### config.mk
export PLATFORM = ihp-sg13g2
export DESIGN_NAME = bcd_to_binary
export DESIGN_NICKNAME = d
export VERILOG_FILES = /design/src/rtl/bcd_to_binary.sv
export SDC_FILE = /design/constraint.sdc
export NUM_CORES = 1
export LEC_CHECK = 0
export BUFFER_PORTS_ARGS = -buffer_cell sg13g2_buf_2
export CORE_ASPECT_RATIO = 0.75
export CORE_MARGIN = 17
export CORE_UTILIZATION = 59
export CTS_CLUSTER_SIZE = 5
export DETAILED_ROUTE_END_ITERATION = 7
export PLACE_DENSITY = 0.85
export RECOVER_POWER = 25
export SYNTH_ARGS = -nofsm -noshare
export SYNTH_HDL_FRONTEND = slang
export SYNTH_SLANG_ARGS = --single-unit
### constraint.sdc
create_clock -name clk -period 1.19 [get_ports clk]
set_input_delay 0.238 -clock clk [delete_from_list [all_inputs] [get_ports clk]]
set_output_delay 0.238 -clock clk [all_outputs]
set_load 0.05 [all_outputs]
### src/rtl/bcd_to_binary.sv
// rtl/bcd_to_binary.sv - sequential packed-BCD to binary converter (reverse double dabble)
module bcd_to_binary #(
  parameter int DIGITS = 3,
  parameter int BIN_W  = 10
) (
  input  logic                  clk,
  input  logic                  rst,
  input  logic                  enable,
  input  logic [4*DIGITS-1:0]   bcd_in,
  output logic [BIN_W-1:0]      binary,
  output logic                  done,
  output logic                  busy,
  output logic                  error
);

  localparam int WORK_W = 4*DIGITS + BIN_W;
  localparam int CNT_W  = $clog2(BIN_W + 1);

  typedef enum logic [1:0] {IDLE, SHIFT, ADJUST, DONE} state_t;

  state_t              state_q;
  logic [CNT_W-1:0]    cnt_q;
  logic [WORK_W-1:0]   work_q;
  logic [WORK_W-1:0]   adj_d;
  logic                err_q;
  logic                in_err_d;
  logic [BIN_W-1:0]    binary_q;
  logic                done_q;
  logic                busy_q;
  logic                error_q;

  // Every BCD digit >= 8 drops by 3 in parallel; the binary field passes through.
  always_comb begin
    adj_d = work_q;
    for (int i = 0; i < DIGITS; i++) begin
      if (work_q[BIN_W+4*i +: 4] >= 4'd8)
        adj_d[BIN_W+4*i +: 4] = work_q[BIN_W+4*i +: 4] - 4'd3;
    end
  end

  always_comb begin
    in_err_d = 1'b0;
    for (int i = 0; i < DIGITS; i++) begin
      if (bcd_in[4*i +: 4] > 4'd9)
        in_err_d = 1'b1;
    end
  end

  always_ff @(posedge clk) begin
    if (rst) begin
      state_q  <= IDLE;
      cnt_q    <= '0;
      work_q   <= '0;
      err_q    <= 1'b0;
      binary_q <= '0;
      done_q   <= 1'b0;
      busy_q   <= 1'b0;
      error_q  <= 1'b0;
    end else begin
      case (state_q)
        IDLE: begin
          done_q <= 1'b0;
          if (enable) begin
            work_q  <= {bcd_in, {BIN_W{1'b0}}};
            err_q   <= in_err_d;
            busy_q  <= 1'b1;
            cnt_q   <= '0;
            state_q <= SHIFT;
          end
        end
        SHIFT: begin
          work_q  <= work_q >> 1;
          cnt_q   <= cnt_q + 1'b1;
          state_q <= ADJUST;
        end
        ADJUST: begin
          work_q  <= adj_d;
          state_q <= (cnt_q == CNT_W'(BIN_W)) ? DONE : SHIFT;
        end
        DONE: begin
          binary_q <= err_q ? '0 : work_q[BIN_W-1:0];
          error_q  <= err_q;
          done_q   <= 1'b1;
          busy_q   <= 1'b0;
          state_q  <= IDLE;
        end
        default: state_q <= IDLE;
      endcase
    end
  end

  assign binary = binary_q;
  assign done   = done_q;
  assign busy   = busy_q;
  assign error  = error_q;

endmodule

==> results of run 1 <==
[registers in the layout, summed over array words and instances, names as in the netlist]
| name | cells |
|---|---|
| done | 1 |
| cnt_q | 4 |
| error | 1 |
| busy | 1 |
| binary | 10 |
| state_q | 2 |
| work_q | 22 |
| err_q | 1 |
[cell type report]
class / count / share of cell area [%]
Sequential cell: 42 / 40.4
Clock inverter: 6 / 0.641
Tie cell: 42 / 5.99
Timing Repair Buffer: 59 / 10.0
Multi-Input combinational cell: 204 / 39.4
Inverter: 9 / 0.998
Clock buffer: 9 / 2.57
[where the power goes]
part           switching (mW)  total [mW]  internal [mW]
combinational           0.177       0.310          0.133
sequential             0.0372        2.00           1.96
clock                   0.319       0.612          0.293
[repair_timing]
action                     4_1_cts  5_1_grt
setup endpoints to repair        0        1
hold buffers                     0        0
setup buffers                    0        0
gates resized for setup          0        1
[cells by family after synthesis]
kind of cell	Yosys count	share of synthesized area (%)
compound gates	70	16.2
xor+xnor	1	0.332
buf+inv	30	6.85
flops	42	47.1
mux	8	3.32
other cells	1	0.166
simple gates	125	26.0
[metal layers]
layer,vias up,track usage (%)
Metal1,1140,-
Metal2,945,19.1
Metal3,54,13.1
Metal4,0,0
Metal5,-,0
[path summary, 6_finish.rpt]
path	to	slack (ns)
max	work_q[13]	0.07
min	work_q[14]	0.19
max reg2reg	work_q[13]	0.07
min reg2reg	binary[6]	0.29
[metrics by stage]
step	instances	area (sq um)
6_report	371	5090
5_1_grt	371	5090
4_1_cts	371	5110
3_5_place_dp	356	4950
3_3_place_gp	356	4950
2_1_floorplan	318	4670
[cells in the final DEF (no fill, tap or decap), drive strengths merged, types with 12 or more instances in the layout]
cell,n
nor2,35
o21ai,12
tiehi,42
inv,15
nand2,24
a22oi,22
a21oi,29
dfrbpq,42
buf,68
[critical path: stages, from the launching register on]
cell and delay, ns:
dfrbpq_1 0.28, buf_2 0.16, nand2b_2 0.08, a22oi_1 0.12, a22oi_1 0.13, nor4_1 0.18
==> run_results.csv, run 1 <==
group,metric,value,unit
sta,hold_ws,0.194,ns
cts,cts_max_level,3,
run,drv_cap,0,
setup_path,crit_arrival,1.19,ns
placed_design,gp_congestion,0.466,
setup_path,rr_startpoint,"state_q[0]",
cts,numCtsBuffers,9,
setup_path,start_kind,"register",
power,p_total,2.92,mW
synth,ys_warn_count,1,
cells_and_area,drive_gt1_share,11.3,%
global_route,grt_usage,7.88,%
route,routed_wl,7800,microns
setup_path,critPathKind,"reg -> reg",
synth,yosysMostFrequentCell,"dfrbpq_1",
global_route,grt_max_degree,9,
synth,ys_top_cells_by_area,"dfrbpq_1 47%, a21oi_1 6.0%, nor2_1 5.6%",
cts,clk_latency,0.22,ns
synth,yosysTopAreaCell,"dfrbpq_1",
route,ant_nets,0,
synth,seq_area_frac_synth,47.1,%
synth,ys_types,34,
floorplanning,coreArea,7100,sq um
cells_and_area,n_fill_cell,332,
cts,clockBufferDepth,2,
synth,syn_inst,277,
floorplanning,die_x,133,microns
power,p_leak,149,nW
setup_path,crit_required,1.26,ns
global_route,grt-ovfl-total,0,
floorplanning,start_util,61.5,%
route,wl_metal2,4090,microns
route,first_pass_iters,4,
setup_path,critical_path.startpoint,"state_q[0]",
sta,hold_violations,0,
placed_design,io_buffer_count,27,
floorplanning,taps,0,
route,vias,2139,
sta,finalCritPeriodShare,94.0,%
cts,tritoncts,"done",
sta,setup_ws,0.0714,ns
power,pwr_density_cell,574,nW/um^2
route,routedWlPerCell,21.0,microns
cells_and_area,area_growth,16.5,%
route,drt_drc_violations_left,0,
cts,cts_root_buffer,"buf_4",
cells_and_area,multi_input_area,2000,sq um
min_path,min_path_type,"in -> reg",
setup_path,worstSetupEndpointType,"register",
min_path,holdCritStartpoint,"rst",
synth,synth_flop_cell,"dfrbpq_1",
route,metal4_length,255,microns
cells_and_area,final_nets,382,
sta,setup_viol,0,
floorplanning,dieArea,14500,sq um
sta,drv_fanout,0,
sta,worstMarginPinSlew,0.238,ns
sta,finClkSkew,0.00668,ns
setup_path,r2r_cells,5,
run_status,status,"completed",
route,wl_metal3,3450,microns
min_path,worstHoldPathCells,2,
sta,final_max_slew_viol_count,0,
floorplanning,rows,19,
synth,ys_seq_elements,42,
sta,fmax,894,MHz
cells_and_area,final-seq-area,2060,sq um
cts,clkTransAtPathRegs,0.05,ns
global_route,grt_pass1_vias,2226,
synth,netlist.area_leader.share,47.1,%
sta,layout_min_cycle_time,1.12,ns
placed_design,place_ws,0.104,ns
global_route,grt_pass1_wl,13300,microns
route,vias_per_cell,5.77,
placed_design,hpwl,6250,microns
power,vdd_drop_max,0.00560,V
synth,syn-cell-area,4370,sq um
cells_and_area,fin_util,71.7,%
sta,slew_headroom,90.5,%
route,top_layer,"Metal4",
global_route,antenna_found_initial,0,
setup_path,crit_fanout,8,
floorplanning,die_h,109,microns
sta,rsz0062_at_grt,"no",
cts,cts_sinks,42,
sta,tns,0,ns
synth,synth_common_cells,"42 x dfrbpq_1, 34 x nor2_1, 29 x a21oi_1",
floorplanning,ios,28,
synth,postSynthAreaPerCell,15.8,sq um
route,drt_iter0_markers,104,
cells_and_area,num_antenna_cells,0,
Power figures use the tool's default switching activity.
==> run 2, diff against run 1 <==
Settings changed: PLACE_DENSITY 0.85 to unset, PLACE_DENSITY_LB_ADDON set to 0.12.
==> run_results.csv, run 2 (same netlist as run 1, synthesis figures left out) <==
group,metric,value,unit
cells_and_area,stdcell_count,374,
route,vias,2074,
global_route,grt_usage,7.38,%
sta,finalCritPeriodShare,91.2,%
floorplanning,dieArea,14500,sq um
sta,drv_fanout,0,
run_status,status,"completed",
cts,hold_buffers,0,
floorplanning,rows,19,
cts,cts_root_buffer,"buf_4",
sta,rsz0062_at_grt,"no",
cells_and_area,num_antenna_cells,0,
route,vias_per_cell,5.55,
power,power_frac_seq,68.3,%
sta,slew_headroom,91.0,%
run,drv_cap,0,
sta,fmax,922,MHz
setup_path,start_kind,"register",
placed_design,hpwl,5830,microns
route,drt_drc_violations_left,0,
cts,cts_resized,0,
power,p_total,2.93,mW
power,combPwrFrac,10.5,%
placed_design,io_buffer_count,27,
power,p_clk_share,21.2,%
global_route,grt_max_degree,9,
setup_path,r2r-end,"work_q[19]",
sta,hold_ws,0.274,ns
route,ant_nets,0,
route,first_pass_iters,4,
setup_path,path_cells,"buf_1 > buf_1 > nor2b_1 > a221oi_1 > or3_1 > a21oi_1",
route,routed_wl,7490,microns
cells_and_area,top_register,"work_q",
min_path,holdCritStartpoint,"rst",
setup_path,crit_slowest_cell,"dfrbpq_1",
global_route,grt-ovfl-total,0,
min_path,worstHoldPathCells,3,
cts,clk_latency,0.23,ns
sta,hold_violations,0,
cells_and_area,area_growth,17.0,%
power,p_leak,143,nW
setup_path,worstSetupEndpointType,"register",
min_path,min_path_type,"in -> reg",
floorplanning,die_x,133,microns
sta,tns,0,ns
floorplanning,die_h,109,microns
floorplanning,coreArea,7100,sq um
sta,finClkSkew,0.00735,ns
cts,tritoncts,"done",
setup_path,path_buf_inv,2,
setup_path,r2r_slack,0.11,ns
placed_design,post-place-cells,359,
setup_path,rr_startpoint,"state_q[0]",
power,switching_share,18.3,%
power,p_int,2.39,mW
cells_and_area,multi_input_area,2000,sq um
cts,cts_max_level,3,
cts,clockBufferDepth,2,
power,vdd_drop_max,0.00835,V
setup_path,crit_fanout,8,
sta,worstMarginPinSlew,0.225,ns
sta,layout_min_cycle_time,1.08,ns
cells_and_area,drive_gt1_share,9.89,%
route,routedWlPerCell,20.0,microns
cts,postCtsSetupBuffers,0,
min_path,holdPathEnd,"state_q[1]",
setup_path,crit_required,1.30,ns
setup_path,worst_path_most_repeated_cell,"buf_1",
sta,final_max_slew_viol_count,0,
floorplanning,taps,0,
setup_path,slowest_delay,0.25,ns
cells_and_area,final-seq-area,2060,sq um
global_route,grt_pass1_wl,12300,microns
floorplanning,start_util,61.5,%
floorplanning,ios,28,
cts,cts_sinks,42,
cts,clkTransAtPathRegs,0.05,ns
setup_path,crit_arrival,1.19,ns
cells_and_area,largest_reg_flops,22,
global_route,grt_pass1_vias,2161,
global_route,antenna_found_initial,0,
power,p_switching,536,uW
placed_design,gp_congestion,0.466,
cts,numCtsBuffers,9,
setup_path,crit_family,"buffers and inverters",
sta,setup_viol,0,
cells_and_area,n_fill_cell,359,
setup_path,r2r_cells,6,
route,drt_iter0_markers,158,
cells_and_area,mostFrequentLayoutCells,"42 x dfrbpq_1, 42 x tiehi, 41 x buf_1",
setup_path,critPathKind,"reg -> reg",
cells_and_area,final_nets,385,
power,pwr_density_cell,573,nW/um^2
cells_and_area,fin_util,72.0,%
==> run 2: through the flow <==
step | instance area, sq um | worst slack, ns
6_report | 5110 | 0.105
5_1_grt | 5110 | 0.0189
4_1_cts | 5130 | 0.112
3_5_place_dp | 4970 | 0.132
3_3_place_gp | 4970 | 0.137
2_1_floorplan | 4670 | 0.323
==> run 2: power by group through the flow <==
stage          logic [mW]  registers [mW]  clock network, mW
2_1_floorplan       0.233            2.02                  0
3_3_place_gp        0.297            2.02                  0
3_5_place_dp        0.302            2.02                  0
4_1_cts             0.304            2.00              0.637
5_1_grt             0.344            2.00              0.693
6_report            0.308            2.00              0.622
==> run 2: worst max path at each step <==
stage / startpoint / end / slack [ns] / depth (start not counted)
2_1_floorplan: state_q[0] / work_q[12] / 0.32 / 6
3_3_place_gp: enable / err_q / 0.14 / 6
3_5_place_dp: state_q[0] / work_q[19] / 0.13 / 6
4_1_cts: state_q[0] / work_q[19] / 0.11 / 6
5_1_grt: state_q[0] / work_q[19] / 0.02 / 6
6_report: state_q[0] / work_q[19] / 0.11 / 6
==> run 2: cell type report <==
cell class                      count  share of cell area, %
Tie cell                           42                   5.96
Clock inverter                      6                  0.639
Timing Repair Buffer               62                   10.4
Sequential cell                    42                   40.2
Multi-Input combinational cell    204                   39.2
Inverter                            9                  0.994
Clock buffer                        9                   2.56
==> run 2: tightest hold or removal path: stages <==
cell and delay (ns):
buf_2 0.07, buf_2 0.12, a21oi_1 0.04
==> run 2: metal layers <==
metal / routed length, microns / up-vias / global-route usage, %
Metal1: - / 1145 / -
Metal4: 169 / 0 / 0
Metal2: 3800 / 898 / 17.8
Metal5: 0 / - / 0
Metal3: 3520 / 31 / 12.3
==> run 3, diff against run 2 <==
Settings changed: RECOVER_POWER 25 to unset.
==> run_results.csv, run 3 (same netlist as run 1, synthesis figures left out) <==
group,metric,value,unit
cts,cts_sinks,42,
floorplanning,die_x,133,microns
setup_path,crit_fanout,8,
setup_path,critPathKind,"reg -> reg",
sta,final_max_slew_viol_count,0,
floorplanning,ios,28,
floorplanning,dieArea,14500,sq um
sta,slew_headroom,91.4,%
floorplanning,coreArea,7100,sq um
floorplanning,taps,0,
route,vias,2071,
power,p_leak,144,nW
sta,finalCritPeriodShare,91.2,%
placed_design,post-place-cells,359,
setup_path,crit_required,1.30,ns
sta,tns,0,ns
cts,hold_buffers,0,
run_status,status,"completed",
sta,hold_violations,0,
cts,clk_latency,0.23,ns
placed_design,hpwl,5830,microns
sta,finClkSkew,0.00735,ns
cts,cts_max_level,3,
min_path,min_path_type,"in -> reg",
setup_path,start_kind,"register",
cells_and_area,stdcell_count,374,
floorplanning,die_h,109,microns
power,vdd_drop_max,0.00507,V
power,power_frac_seq,68.2,%
global_route,grt_max_degree,9,
sta,rsz0062_at_grt,"no",
cells_and_area,drive_gt1_share,13.1,%
power,p_switching,537,uW
setup_path,crit_arrival,1.19,ns
cells_and_area,largest_reg_flops,22,
placed_design,gp_congestion,0.466,
min_path,worstHoldPathCells,3,
cells_and_area,area_growth,17.5,%
cts,postCtsSetupBuffers,0,
floorplanning,rows,19,
cts,tritoncts,"done",
route,vias_per_cell,5.54,
cts,cts_resized,0,
sta,worstMarginPinSlew,0.216,ns
cts,clkTransAtPathRegs,0.05,ns
power,combPwrFrac,10.5,%
global_route,grt-ovfl-total,0,
route,drt_iter0_markers,156,
sta,layout_min_cycle_time,1.08,ns
route,routed_wl,7520,microns
route,routedWlPerCell,20.1,microns
global_route,grt_pass1_wl,12300,microns
sta,drv_fanout,0,
cells_and_area,mostFrequentLayoutCells,"42 x dfrbpq_1, 42 x tiehi, 34 x nor2_1",
cts,clockBufferDepth,2,
route,ant_nets,0,
power,switching_share,18.3,%
power,p_int,2.39,mW
placed_design,io_buffer_count,27,
setup_path,worstSetupEndpointType,"register",
cts,numCtsBuffers,9,
sta,fmax,922,MHz
cells_and_area,n_fill_cell,355,
cells_and_area,top_register,"work_q",
power,p_clk_share,21.3,%
global_route,grt_usage,7.38,%
power,pwr_density_cell,571,nW/um^2
setup_path,r2r_cells,6,
cells_and_area,final_nets,385,
cells_and_area,num_antenna_cells,0,
global_route,grt_pass1_vias,2161,
sta,setup_viol,0,
run,drv_cap,0,
floorplanning,start_util,61.5,%
route,drt_drc_violations_left,0,
global_route,antenna_found_initial,0,
cts,cts_root_buffer,"buf_4",
route,first_pass_iters,4,
## run 3: cell count changes in the layout (fill, tap and decap cells not counted)
| cell | before | now |
|---|---|---|
| buf_1 | 41 | 29 |
| buf_2 | 18 | 30 |
## run 3: metrics by stage
step	hold slack [ns]	cell area [sq um]	utilization (%)	total power, mW	setup WS, ns
5_1_grt	0.261	5130	72.3	3.04	0.0189
2_1_floorplan	0.282	4670	-	2.25	0.323
6_report	0.274	5130	72.3	2.93	0.105
3_3_place_gp	0.282	4970	70.0	2.32	0.137
3_5_place_dp	0.287	4970	70.0	2.33	0.132
4_1_cts	0.264	5130	72.3	2.94	0.112
## run 3: area by class of cell
| cell class | instances | area (sq um) | area share [%] |
|---|---|---|---|
| repair buffers | 62 | 553 | 10.8 |
| clock inverters | 6 | 32.7 | 0.636 |
| clock buffers | 9 | 131 | 2.54 |
| inverters | 9 | 50.8 | 0.989 |
| tie cells | 42 | 305 | 5.94 |
| flip-flops and latches | 42 | 2060 | 40.1 |
| multi-input cells | 204 | 2000 | 39.0 |
## run 3: per-layer routing
metal / vias to the layer above / track usage [%] / wire length, microns / share of wire (%)
Metal1: 1144 / - / - / -
Metal2: 893 / 17.8 / 3840 / 51
Metal3: 34 / 12.3 / 3510 / 47
Metal4: 0 / 0 / 167 / 2.2
Metal5: - / 0 / 0 / 0
## run 3: final timing paths
| path | start | endpoint | slack (ns) |
|---|---|---|---|
| setup / recovery | state_q[0] | work_q[19] | 0.11 |
| setup reg to reg | state_q[0] | work_q[19] | 0.11 |
| hold / removal | rst | state_q[1] | 0.27 |
| hold reg to reg | binary[2] | binary[2] | 0.30 |
## run 3: power groups by stage
stage	Sequential [mW]	Clock (mW)	Combinational (mW)
floorplan	2.02	0	0.233
global route	2.00	0.693	0.344
global placement	2.02	0	0.297
finish	2.00	0.623	0.308
detailed placement	2.02	0	0.302
CTS	2.00	0.637	0.304
## run 3: critical path, cell delays in order, from the launching register on
cell      delay (ns)
dfrbpq_1        0.25
buf_1           0.16
buf_1           0.17
nor2b_1         0.08
a221oi_1        0.14
or3_1           0.12
a21oi_1         0.05
